## src/rtl/cache_pkg.sv

```systemverilog
// Shared definitions for the cache refill controller: FSM state encoding,
// default cache geometry and the main-memory line-address width helper.
package cache_pkg;

  localparam int DEFAULT_AINDEX_WIDTH   = 8;
  localparam int DEFAULT_CH_NUM_WIDTH   = 2;
  localparam int DEFAULT_CASH_STR_WIDTH = 64;
  localparam int DEFAULT_TAG_WIDTH      = 22;

  // A main-memory line address is the concatenation {tag, index}.
  function automatic int lineAddrWidth(input int tagWidth, input int indexWidth);
    return tagWidth + indexWidth;
  endfunction

  typedef enum logic [2:0] {
    IDLE,
    WB_READ,
    WB_REQ,
    FILL_REQ,
    FILL_WRITE,
    DONE
  } refill_state_e;

endpackage

```

## src/rtl/cache_refill_ctrl.sv

```systemverilog
// Miss refill controller: optional dirty-victim write-back, line fetch over req/ack,
// then a single-cycle fill of the data memory. Write-back exists only with CACHE_WRITEBACK_EN.
module cache_refill_ctrl
  import cache_pkg::*;
#(
  parameter int AINDEX_WIDTH   = DEFAULT_AINDEX_WIDTH,
  parameter int CH_NUM_WIDTH   = DEFAULT_CH_NUM_WIDTH,
  parameter int CASH_STR_WIDTH = DEFAULT_CASH_STR_WIDTH,
  parameter int TAG_WIDTH      = DEFAULT_TAG_WIDTH
) (
  input  logic                      clk,
  input  logic                      reset,
  input  logic                      miss_valid,
  output logic                      miss_ready,
  input  logic [AINDEX_WIDTH-1:0]   miss_index,
  input  logic [TAG_WIDTH-1:0]      miss_tag,
  input  logic [CH_NUM_WIDTH-1:0]   victim_channel,
  input  logic                      victim_dirty,
  input  logic [TAG_WIDTH-1:0]      victim_tag,
  output logic                      done,
  output logic [AINDEX_WIDTH-1:0]   dm_index,
  output logic [CH_NUM_WIDTH-1:0]   dm_channel,
  output logic                      dm_write,
  output logic [CASH_STR_WIDTH-1:0] dm_wdata,
  input  logic [CASH_STR_WIDTH-1:0] dm_rdata,
  output logic                      mem_req,
  output logic                      mem_we,
  output logic [lineAddrWidth(TAG_WIDTH, AINDEX_WIDTH)-1:0] mem_addr,
  output logic [CASH_STR_WIDTH-1:0] mem_wdata,
  input  logic [CASH_STR_WIDTH-1:0] mem_rdata,
  input  logic                      mem_ack
);

  localparam int LINE_ADDR_WIDTH = lineAddrWidth(TAG_WIDTH, AINDEX_WIDTH);

  refill_state_e r_state;
  refill_state_e w_nextState;

  logic [AINDEX_WIDTH-1:0]   r_index;
  logic [CH_NUM_WIDTH-1:0]   r_channel;
  logic [TAG_WIDTH-1:0]      r_missTag;
  logic [CASH_STR_WIDTH-1:0] r_lineBuf;
  logic                      w_accept;

  assign w_accept = (r_state == IDLE) && miss_valid;

`ifdef CACHE_WRITEBACK_EN
  logic [TAG_WIDTH-1:0] r_victimTag;

  always_ff @(posedge clk or posedge reset) begin
    if (reset) begin
      r_victimTag <= '0;
    end else if (w_accept) begin
      r_victimTag <= victim_tag;
    end
  end
`else
  // Write-through build: victim information and array read data have no consumer.
  logic w_unusedInputs;
  assign w_unusedInputs = ^{victim_dirty, victim_tag, dm_rdata};
`endif

  always_ff @(posedge clk or posedge reset) begin
    if (reset) begin
      r_state <= IDLE;
    end else begin
      r_state <= w_nextState;
    end
  end

  // Every output below depends on the state register and latched data only.
  always_comb begin
    w_nextState = r_state;
    miss_ready  = 1'b0;
    done        = 1'b0;
    dm_write    = 1'b0;
    mem_req     = 1'b0;
    mem_we      = 1'b0;
    mem_addr    = {LINE_ADDR_WIDTH{1'b0}};
    mem_wdata   = {CASH_STR_WIDTH{1'b0}};
    case (r_state)
      IDLE: begin
        miss_ready = 1'b1;
        if (miss_valid) begin
`ifdef CACHE_WRITEBACK_EN
          w_nextState = victim_dirty ? WB_READ : FILL_REQ;
`else
          w_nextState = FILL_REQ;
`endif
        end
      end
`ifdef CACHE_WRITEBACK_EN
      WB_READ: begin
        w_nextState = WB_REQ;
      end
      WB_REQ: begin
        mem_req   = 1'b1;
        mem_we    = 1'b1;
        mem_addr  = {r_victimTag, r_index};
        mem_wdata = r_lineBuf;
        if (mem_ack) begin
          w_nextState = FILL_REQ;
        end
      end
`endif
      FILL_REQ: begin
        mem_req  = 1'b1;
        mem_addr = {r_missTag, r_index};
        if (mem_ack) begin
          w_nextState = FILL_WRITE;
        end
      end
      FILL_WRITE: begin
        dm_write    = 1'b1;
        w_nextState = DONE;
      end
      DONE: begin
        done        = 1'b1;
        w_nextState = IDLE;
      end
      default: begin
        w_nextState = IDLE;
      end
    endcase
  end

  // The line buffer carries the victim line out and the fetched line back in.
  always_ff @(posedge clk or posedge reset) begin
    if (reset) begin
      r_index   <= '0;
      r_channel <= '0;
      r_missTag <= '0;
      r_lineBuf <= '0;
    end else begin
      if (w_accept) begin
        r_index   <= miss_index;
        r_channel <= victim_channel;
        r_missTag <= miss_tag;
      end
`ifdef CACHE_WRITEBACK_EN
      if (r_state == WB_READ) begin
        r_lineBuf <= dm_rdata;
      end
`endif
      if ((r_state == FILL_REQ) && mem_ack) begin
        r_lineBuf <= mem_rdata;
      end
    end
  end

  assign dm_index   = r_index;
  assign dm_channel = r_channel;
  assign dm_wdata   = r_lineBuf;

endmodule

```

## config.mk

```make
export PLATFORM = ihp-sg13g2
export DESIGN_NAME = cache_refill_ctrl
export DESIGN_NICKNAME = d
export VERILOG_FILES = /design/src/rtl/cache_pkg.sv /design/src/rtl/cache_refill_ctrl.sv
export SDC_FILE = /design/constraint.sdc
export NUM_CORES = 1
export LEC_CHECK = 0
export ABC_AREA = 1
export BUFFER_PORTS_ARGS = -buffer_cell sg13g2_buf_2
export CORE_MARGIN = 22
export CORE_UTILIZATION = 35
export CTS_CLUSTER_DIAMETER = 100
export DETAILED_ROUTE_END_ITERATION = 10
export PLACE_DENSITY = 0.8
export SLEW_MARGIN = 20
export SYNTH_ARGS = -nofsm -noshare
export SYNTH_HDL_FRONTEND = slang
export SYNTH_SLANG_ARGS = --single-unit
```

## constraint.sdc

```tcl
create_clock -name clk -period 3.6 [get_ports clk]
set_clock_uncertainty 0.15 [all_clocks]
set_input_delay 0.18 -clock clk [delete_from_list [all_inputs] [get_ports clk]]
set_output_delay 0.18 -clock clk [all_outputs]
set_load 0.02 [all_outputs]
```

==> qor.csv, run 1 <==
stage,metric,value,unit
route,vias post-DR,4799,
setup_path,CP Launch Point,r_state[2],
setup_path,flop2flop setup slack,1.97,ns
clocking,CTS tree,built,
synthesis,XOR/XNOR share of the synthesized area,0,
route,Via density,5.27,
synthesis,synthesized flop and latch total,99,
setup_path,worst r2r dst,dm_wdata[53],
clocking,H-Tree Depth,4,
synthesis,Syn. warnings,1,
setup_path,worst setup path class,reg2out,
sta,RSZ-0062 raised after global routing,false,
route,Avg WL per Cell,29.6,µm
synthesis,post-synth cell types,15,
setup_path,Worst Path Max Fanout,8,
floorplanning,core area,23500,µm²
global_routing,vias in the first global route,4819,
pwr,Cell Pwr Density,376,nW/µm²
placed_design,routability congestion estimate from global placement,0.624,
setup_path,worst reg2reg path depth,8,
global_routing,GR Overflow Total,0,
synthesis,"Avg Cell Area, Syn",15.4,µm²
route,Detail Route Antenna Nets,0,
clocking,CTS Buf Count,17,
outcome,failing checks,fanout limit,
pwr,Pleak,772,nW
sta,max-fanout violation count,1,
clocking,clock sink total,99,
sta,final slew viol count,0,
clocking,CTS Root Cell,buf_8,
sta,Peak Freq,0.528,GHz
layout,# diodes,0,
clocking,latest clock arrival within the worst-skew pair,0.29,ns
sta,Tcrit/Tclk final,0.527,
pwr,peak supply drop,0.00750,V
sta,Rel. slew slack,0.897,
clocking,clk buf depth,2,
synthesis,post-synthesis compound-gate area fraction,0,
sta,Worst Tran Pin Value,0.260,ns
layout,share of post-route cells with drive strength above 1,0.250,
run,number of max-cap violations,0,
sta,setup violators final,0,
worst_hold_path,Hold Path Class,in2reg,
sta,"Hold Violations, Final",0,
sta,minimum clock period,1.90,ns
global_routing,largest net degree at the start of global routing,17,
synthesis,mux cell area share after synthesis,0,
floorplanning,Starting Density,0.361,
layout,nets,1087,
floorplanning,Chip Width,200,µm
floorplanning,n_taps,0,
clocking,clk slew on worst S/H paths,0.03,ns
floorplanning,die height,200,µm
outcome,outcome,"finished, violations left",
setup_path,WP data arrival,1.57,ns
setup_path,CP endpoint kind,output port,
layout,Final Util,0.549,
layout,"commonest non-fill, non-tap cell in the layout",buf_2,
setup_path,end point of the critical path,mem_addr[4],
global_routing,GRT Util Overall,0.0880,
setup_path,reg2reg start,r_state[2],
layout,"commonest cells after routing, fill and taps aside","buf_2 (208), nand2_1 (199), dfrbpq_1 (99), dlygate4sd3_1 (99)",
worst_hold_path,Hold Crit Start,mem_ack,
global_routing,first-pass GRT wire length,38.2,mm
global_routing,initial antenna violation count,0,
floorplanning,Placement Rows,40,
synthesis,cells after synthesis,549,
synthesis,mapped cell area,8480,µm²
route,first drt pass iteration count,5,
route,DRT iter0 DRCs,271,
synthesis,largest family of logic cells by synthesized area,simple AND/OR/NAND/NOR gates,
placed_design,IO Port Bufs,207,
synthesis,simple-gate share of the synthesized area,0.324,
route,WL final,27.0,mm
route,DRC,0,
floorplanning,die outline area,39900,µm²
synthesis,sequential fraction of the synthesis area,0.572,
setup_path,data required time at the worst endpoint,3.27,ns
floorplanning,I/O pins,360,
layout,Syn-to-layout area delta,52.4,%
placed_design,Final HPWL DP,18.9,mm
setup_path,startpoint types,flip-flop,
sta,Final TNS setup,0,ns
==> worst min-delay path by stage <==
stage / to / slack, ns / cells after the start
detailed placement: r_missTag[1] / 0.13 / 2
global route: dm_wdata[31] / 0.07 / 4
finish: dm_wdata[35] / 0.07 / 4
floorplan: r_missTag[10] / 0.11 / 2
CTS: dm_wdata[35] / 0.03 / 4
global placement: dm_wdata[58] / 0.12 / 2
==> worst max-delay path, cell delays in order (launching register included) <==
cell      delay (ns)
dfrbpq_1        0.19
inv_2           0.07
nand3_1         0.24
buf_1           0.20
buf_1           0.15
buf_1           0.17
nor2b_1         0.12
buf_2           0.13
==> where the power goes <==
| part | total, mW | switching, mW | internal [mW] |
|---|---|---|---|
| Clock | 1.01 | 0.338 | 0.675 |
| Sequential | 2.37 | 0.176 | 2.19 |
| Combinational | 1.47 | 0.881 | 0.592 |
| Total | 4.85 | 1.40 | 3.46 |
==> repair_timing <==
action / 4_1_cts / 5_1_grt
resized for setup: 0 / 0
hold buffers: 99 / 0
hold endpoints to repair: 96 / 0
setup buffers: 0 / 0
==> metal layers <==
layer / global-route usage / up-vias / routed length, µm
Metal1: - / 2433 / -
Metal3: 0.137 / 170 / 12000
Metal2: 0.223 / 2196 / 14100
Metal5: 0 / - / 0
Metal4: 0.00180 / 0 / 894
==> per-stage QoR <==
stage                     instance area [µm²]  setup WS, ns  hold WS, ns  std cells  total power [mW]
after global routing                    12900          1.52       0.0657        911              5.08
final                                   12900          1.70       0.0685        911              4.85
after floorplan                          8940          1.36        0.113        613              3.19
after detailed placement                10500          1.86        0.127        782              3.74
after global placement                  10500          1.88        0.125        782              3.70
after CTS                               12900          1.77       0.0347        911              4.85
==> synth_stat cells <==
| cell type | number | area, µm² |
|---|---|---|
| dfrbpq_1 | 99 | 4850 |
| buf_1 | 82 | 595 |
| nor2b_1 | 32 | 290 |
| buf_4 | 4 | 58.1 |
| nand2_2 | 1 | 10.9 |
| nand3_1 | 67 | 608 |
| nor2_1 | 2 | 14.5 |
| nor3_1 | 2 | 18.1 |
| tielo | 1 | 7.26 |
| inv_1 | 6 | 32.7 |
| nand4_1 | 32 | 348 |
| buf_2 | 20 | 181 |
| inv_2 | 1 | 7.26 |
| nand2_1 | 199 | 1440 |
| nor2b_2 | 1 | 12.7 |
==> cell type report <==
| type | count | area (µm²) |
|---|---|---|
| multi-input cells | 336 | 2750 |
| repair buffers | 374 | 3990 |
| inverters | 7 | 39.9 |
| clock inverters | 13 | 70.8 |
| clock buffers | 17 | 749 |
| tie cells | 65 | 472 |
| flip-flops and latches | 99 | 4850 |
| fillers | 1246 | 10600 |
==> logic make-up after synthesis <==
logic type | count (synthesis)
simple gates | 336
other cells | 1
flops | 99
buf+inv | 113
==> state kept, by name, indices dropped and copies added, names as in the netlist <==
signal and flops:
dm_wdata 64, r_missTag 22, dm_index 8, r_state 3, dm_channel 2
Note: power is estimated with default switching activity, not from simulation.
==> inputs of run 2 (changes only) <==
==> constraint.sdc (replaced) <==
create_clock -name clk -period 1.9 [get_ports clk]
set_clock_uncertainty 0.15 [all_clocks]
set_input_delay 0.095 -clock clk [delete_from_list [all_inputs] [get_ports clk]]
set_output_delay 0.095 -clock clk [all_outputs]
set_load 0.02 [all_outputs]
==> run 2 against run 1 <==
- the flow still finishes with violations (fanout limit)
- critical path depth grew 1
- cell count grew 1.9%
- via count grew 2.3%
- worst setup slack lost 1.5 ns
- sequential power grew 89%
- sequential cell count is the same
- power grew 91%
==> qor.csv, run 2 (synthesis gave the netlist of run 1 again) <==
stage,metric,value,unit,change
sta,max-fanout violation count,1,,unchanged
route,DRT iter0 DRCs,231,,-15%
sta,final slew viol count,0,,unchanged
clocking,H-Tree Depth,4,,unchanged
sta,Peak Freq,0.575,GHz,
route,first drt pass iteration count,4,,-1
route,DRC,0,,unchanged
floorplanning,Placement Rows,40,,unchanged
route,Via density,5.29,,+0.38%
floorplanning,die outline area,39900,µm²,unchanged
global_routing,largest net degree at the start of global routing,17,,unchanged
route,WL final,27.7,mm,+2.5%
setup_path,CP endpoint kind,flip-flop,,
clocking,# resized after CTS,0,,unchanged
floorplanning,core area,23500,µm²,unchanged
setup_path,worst setup path class,reg2reg,,
clocking,CTS Buf Count,17,,unchanged
clocking,clock sink total,99,,unchanged
pwr,Cell Pwr Density,703,nW/µm²,+87%
outcome,failing checks,fanout limit,,
global_routing,GRT Util Overall,0.0914,,+0.00343
sta,Tcrit/Tclk final,0.916,,
outcome,outcome,"finished, violations left",,
sta,Rel. slew slack,0.876,,-0.0202
sta,Final TNS setup,0,ns,unchanged
setup_path,data required time at the worst endpoint,1.93,ns,-1.34 ns
layout,area of the multi-input gates,2750,µm²,unchanged
setup_path,flop2flop setup slack,0.16,ns,-1.81 ns
setup_path,slowest CP cell,dlygate4sd3_1,,
layout,FILL cells,1220,,-2.1%
layout,Syn-to-layout area delta,55.4,%,
route,highest metal used,Metal5,,
layout,"commonest non-fill, non-tap cell in the layout",buf_2,,
global_routing,GR Overflow Total,0,,unchanged
run,number of max-cap violations,0,,unchanged
setup_path,Worst Path Max Fanout,8,,unchanged
route,Avg WL per Cell,29.8,µm,+0.62%
setup_path,cell-by-cell trace of the critical path,inv_2 > nor2b_2 > buf_1 > buf_1 > buf_1 > nand3_1 > dlygate4sd3_1 > nand2_1,,
clocking,clk slew on worst S/H paths,0.03,ns,about the same
worst_hold_path,Hold Crit Start,mem_ack,,
floorplanning,I/O pins,360,,unchanged
pwr,peak supply drop,0.00986,V,+31%
route,wl on Metal2,14.5,mm,+2.8%
layout,Seq. cell area,4850,µm²,unchanged
sta,"Hold Violations, Final",0,,unchanged
clocking,latest clock arrival within the worst-skew pair,0.30,ns,about the same
global_routing,first-pass GRT wire length,39.5,mm,+3.3%
setup_path,WP data arrival,1.77,ns,+0.20 ns
worst_hold_path,Hold Path Class,in2reg,,
pwr,Tot Pwr,9.27,mW,+91%
clocking,clk buf depth,2,,unchanged
global_routing,vias in the first global route,5046,,+4.7%
setup_path,crit-path max cell delay,0.40,ns,+0.16 ns
setup_path,reg2reg start,r_state[2],,
sta,minimum clock period,1.74,ns,
floorplanning,die height,200,µm,unchanged
clocking,CTS Root Cell,buf_8,,
placed_design,routability congestion estimate from global placement,0.619,,-0.77%
setup_path,worst r2r dst,dm_wdata[14],,
route,WL Metal4,973,µm,+8.8%
sta,setup violators final,0,,unchanged
pwr,Internal,6.61,mW,+91%
setup_path,worst reg2reg path depth,8,,unchanged
pwr,Net Sw Power,2.66,mW,+91%
floorplanning,n_taps,0,,unchanged
pwr,sequential share of power,0.484,,-0.004
route,Detail Route Antenna Nets,0,,unchanged
clocking,Setup Buffers After CTS,0,,unchanged
sta,RSZ-0062 raised after global routing,false,,
sta,Worst Tran Pin Value,0.310,ns,+0.0507 ns
pwr,clock share of power,0.206,,-0.003
pwr,switch share,0.287,,-0.000516
floorplanning,Starting Density,0.361,,unchanged
placed_design,IO Port Bufs,207,,unchanged
layout,"commonest cells after routing, fill and taps aside","buf_2 (209), nand2_1 (199), dlygate4sd3_1 (112), dfrbpq_1 (99), buf_1 (68)",,
setup_path,cell mode on critical path,buf_1,,
route,vias post-DR,4907,,+2.3%
worst_hold_path,worst hold endpoint,dm_wdata[52],,
layout,Largest register FFs,64,,unchanged
layout,# diodes,0,,unchanged
setup_path,WP buf/inv,5,,unchanged
floorplanning,Chip Width,200,µm,unchanged
global_routing,initial antenna violation count,0,,unchanged
worst_hold_path,Min-Delay Path Depth,4,,unchanged
layout,nets,1104,,+1.6%
layout,share of post-route cells with drive strength above 1,0.250,,-0.000274
placed_design,Final HPWL DP,19.0,mm,+0.66%
clocking,CTS tree,built,,
setup_path,startpoint types,flip-flop,,
route,Routed Metal3 length,12.2,mm,+1.5%
setup_path,Worst path top cell family by delay,buffers and inverters,,
pwr,Pleak,766,nW,-0.71%
pwr,Comb power frac,0.310,,+0.007
-- run 2: what timing repair did --
action,in CTS,in global routing
endpoints found under the setup margin,0,0
hold endpoints to repair,101,0
hold buffers,112,0
-- run 2: power groups by stage --
stage                     Combinational [mW]  Sequential (mW)  Clock, mW
after global placement                  2.57             4.46          0
after global routing                    3.11             4.56       2.03
after detailed placement                2.62             4.48          0
after CTS                               2.81             4.47       1.94
final                                   2.88             4.49       1.91
after floorplan                         1.22             4.82          0
-- run 2: worst max-delay path by stage --
stage          startpoint            end  cells past startpoint  slack (ns)
3_3_place_gp   r_state[2]   dm_wdata[57]                      7        0.55
4_1_cts        r_state[2]   dm_wdata[14]                      8        0.19
3_5_place_dp   r_state[2]   dm_wdata[38]                      7        0.52
6_report       r_state[2]   dm_wdata[14]                      8        0.16
2_1_floorplan       reset  dm_channel[0]                      1        0.58
5_1_grt        r_state[2]   dm_wdata[17]                      8        0.06
-- run 2: through the flow --
step	setup slack [ns]	cells	hold slack, ns	area, µm²	utilization
global route	0.0573	928	0.0129	13200	0.560
global placement	0.550	785	0.117	10500	0.447
floorplan	0.582	613	0.0516	8940	-
CTS	0.185	928	0.00165	13200	0.560
finish	0.160	928	0.0125	13200	0.560
detailed placement	0.523	786	0.120	10500	0.448
-- run 2: layout make-up --
class                      instances  share of cell area
clock buffer                      17              0.0569
clock inverter                    13             0.00537
inverter                           7             0.00317
multi-input combinational        336               0.208
sequential                        99               0.368
tie                               65              0.0358
timing repair buffer             391               0.322
-- run 2: worst reg2reg max path: stages (launching register included) --
cell and delay, ns:
dfrbpq_1 0.19, inv_2 0.06, nor2b_2 0.14, buf_1 0.17, buf_1 0.20, buf_1 0.19
nand3_1 0.09, dlygate4sd3_1 0.40, nand2_1 0.04
-- run 2: per-layer routing --
layer / vias to the layer above / GRT usage
Metal1: 2470 / -
Metal2: 2260 / 0.233
Metal3: 174 / 0.141
Metal4: 3 / 0.00237
Metal5: - / 0
==> inputs of run 3 (changes only) <==
--- a/config.mk
+++ b/config.mk
@@ -12,6 +12,7 @@
 export CTS_CLUSTER_DIAMETER = 100
 export DETAILED_ROUTE_END_ITERATION = 10
 export PLACE_DENSITY = 0.8
+export SETUP_SLACK_MARGIN = 0.5
 export SLEW_MARGIN = 20
 export SYNTH_ARGS = -nofsm -noshare
 export SYNTH_HDL_FRONTEND = slang
==> run 3 against run 2 <==
- the flow still finishes with violations (fanout limit)
- critical path depth decreased by 2
- non-clock buffer count unchanged
- global-route usage decreased by 0.057 points
- highest routed layer is now Metal4
==> qor.csv, run 3 (synthesis gave the netlist of run 1 again) <==
stage,metric,value,unit,change
layout,Largest register FFs,64,,unchanged
layout,# diodes,0,,unchanged
sta,final slew viol count,0,,unchanged
setup_path,CP endpoint kind,output port,,
setup_path,slowest CP cell,dfrbpq_2,,
layout,"commonest non-fill, non-tap cell in the layout",buf_2,,
floorplanning,die height,200,µm,unchanged
global_routing,Metal3 Use GR,0.141,,-0.000436
clocking,CTS Buf Count,17,,unchanged
setup_path,flop2flop setup slack,0.59,ns,+0.43 ns
route,first drt pass iteration count,4,,unchanged
outcome,outcome,"finished, violations left",,
placed_design,routability congestion estimate from global placement,0.619,,unchanged
layout,Finished Layout Cells,928,,unchanged
clocking,clk slew on worst S/H paths,0.03,ns,about the same
route,WL final,27.9,mm,+0.74%
global_routing,Metal2 usage in global routing,0.231,,-0.00169
global_routing,initial antenna violation count,0,,unchanged
floorplanning,die outline area,39900,µm²,unchanged
clocking,CTS Root Cell,buf_8,,
sta,Worst Tran Pin Value,0.254,ns,-0.0559 ns
placed_design,placed cell count,786,,unchanged
route,Avg WL per Cell,30.0,µm,+0.74%
pwr,Pleak,764,nW,-0.32%
worst_hold_path,Hold Path Class,reg2reg,,
sta,"Hold Violations, Final",0,,unchanged
placed_design,IO Port Bufs,207,,unchanged
sta,max-fanout violation count,1,,unchanged
sta,Tcrit/Tclk final,0.718,,-0.198
setup_path,worst setup path class,reg2out,,
global_routing,Metal4 Use GR,0.00203,,-0.000338
layout,share of post-route cells with drive strength above 1,0.278,,+0.0280
setup_path,cell-by-cell trace of the critical path,inv_4 > nand3_1 > buf_4 > buf_2 > nor2b_1 > buf_2,,
layout,FILL cells,1221,,+0.082%
layout,nets,1104,,unchanged
sta,Final WS setup,0.536,ns,+0.376 ns
route,vias post-DR,4930,,+0.47%
route,Detail Route Antenna Nets,0,,unchanged
layout,"commonest cells after routing, fill and taps aside","buf_2 (212), nand2_1 (198), dlygate4sd3_1 (99), dfrbpq_1 (96)",,
pwr,Cell Pwr Density,709,nW/µm²,+0.72%
global_routing,vias in the first global route,5015,,-0.61%
clocking,clk buf depth,2,,unchanged
setup_path,WP data arrival,1.12,ns,-0.65 ns
placed_design,dpl ws,0.523,ns,unchanged
global_routing,gr busiest metal,Metal2,,
sta,Peak Freq,0.733,GHz,+28%
floorplanning,Placement Rows,40,,unchanged
route,DRC,0,,unchanged
setup_path,startpoint types,flip-flop,,
floorplanning,core area,23500,µm²,unchanged
sta,RSZ-0062 raised after global routing,true,,
clocking,CTS tree,built,,
run,number of max-cap violations,0,,unchanged
setup_path,cell mode on critical path,buf_2,,
setup_path,data required time at the worst endpoint,1.65,ns,-0.28 ns
global_routing,first-pass GRT wire length,39.3,mm,-0.44%
global_routing,largest net degree at the start of global routing,17,,unchanged
floorplanning,Starting Density,0.361,,unchanged
sta,Rel. slew slack,0.899,,+0.0223
global_routing,GRT Util Overall,0.0909,,-0.000567
floorplanning,I/O pins,360,,unchanged
sta,setup violators final,0,,unchanged
outcome,failing checks,fanout limit,,
setup_path,crit-path max cell delay,0.20,ns,-0.20 ns
placed_design,Final HPWL DP,19.0,mm,unchanged
sta,minimum clock period,1.36,ns,-0.376 ns
clocking,latest clock arrival within the worst-skew pair,0.30,ns,about the same
layout,Seq. cell area,4860,µm²,+0.11%
clocking,clock sink total,99,,unchanged
route,Via density,5.31,,+0.47%
sta,Final TNS setup,0,ns,unchanged
global_routing,GR Overflow Total,0,,unchanged
layout,area of the multi-input gates,2780,µm²,+1.2%
pwr,peak supply drop,0.00982,V,-0.37%
setup_path,Worst Path Max Fanout,6,,-2
route,DRT iter0 DRCs,291,,+26%
layout,Syn-to-layout area delta,56.0,%,
floorplanning,n_taps,0,,unchanged
clocking,H-Tree Depth,4,,unchanged
floorplanning,Chip Width,200,µm,unchanged
## run 3: stage by stage
| stage | hold slack, ns | cell area, µm² | power [mW] | utilization |
|---|---|---|---|---|
| 5_1_grt | 0.148 | 13200 | 9.79 | 0.562 |
| 3_5_place_dp | 0.120 | 10500 | 7.11 | 0.448 |
| 4_1_cts | 0.135 | 13000 | 9.21 | 0.555 |
| 6_report | 0.133 | 13200 | 9.37 | 0.562 |
| 2_1_floorplan | 0.0516 | 8940 | 6.03 | - |
| 3_3_place_gp | 0.117 | 10500 | 7.03 | 0.447 |
## run 3: metal layers
| metal | wire (µm) | vias to the layer above |
|---|---|---|
| Metal2 | 14500 | 2295 |
| Metal1 | - | 2464 |
| Metal4 | 1060 | 0 |
| Metal5 | 0 | - |
| Metal3 | 12300 | 171 |
## run 3: area by class of cell
class / count / share of cell area
sequential: 99 / 0.367
timing repair buffer: 391 / 0.321
multi-input combinational: 336 / 0.210
clock buffer: 17 / 0.0567
tie: 65 / 0.0357
clock inverter: 13 / 0.00535
inverter: 7 / 0.00343
## run 3: power breakdown
group | switching (mW) | total [mW] | internal (mW)
Sequential | 0.339 | 4.49 | 4.16
Clock | 0.626 | 1.91 | 1.28
Combinational | 1.72 | 2.97 | 1.25
Total | 2.68 | 9.37 | 6.68
## run 3: final timing paths
path / start / end / cells past startpoint
max in group asynchronous: reset / dm_index[3] / 5
hold reg to reg: r_missTag[3] / r_missTag[3] / 2
hold / removal: r_missTag[3] / r_missTag[3] / 2
setup reg to reg: r_state[2] / dm_wdata[48] / 9
setup / recovery: r_state[2] / mem_addr[24] / 6
min in group asynchronous: reset / dm_wdata[17] / 3
## run 3: critical path, delay by kind of cell (launching register included)
kind / cells / cell delay, ns
flip-flops: 1 / 0.20
AND/OR/NAND/NOR: 2 / 0.21
buffers and inverters: 4 / 0.40
## run 3: timing repair
item	CTS	global route
endpoints found under the setup margin	27	69
setup buffers	3	10
hold buffers	99	0
gates cloned	0	0
pin swaps	0	2
endpoints found under the hold margin	101	0
gates resized for setup	13	25
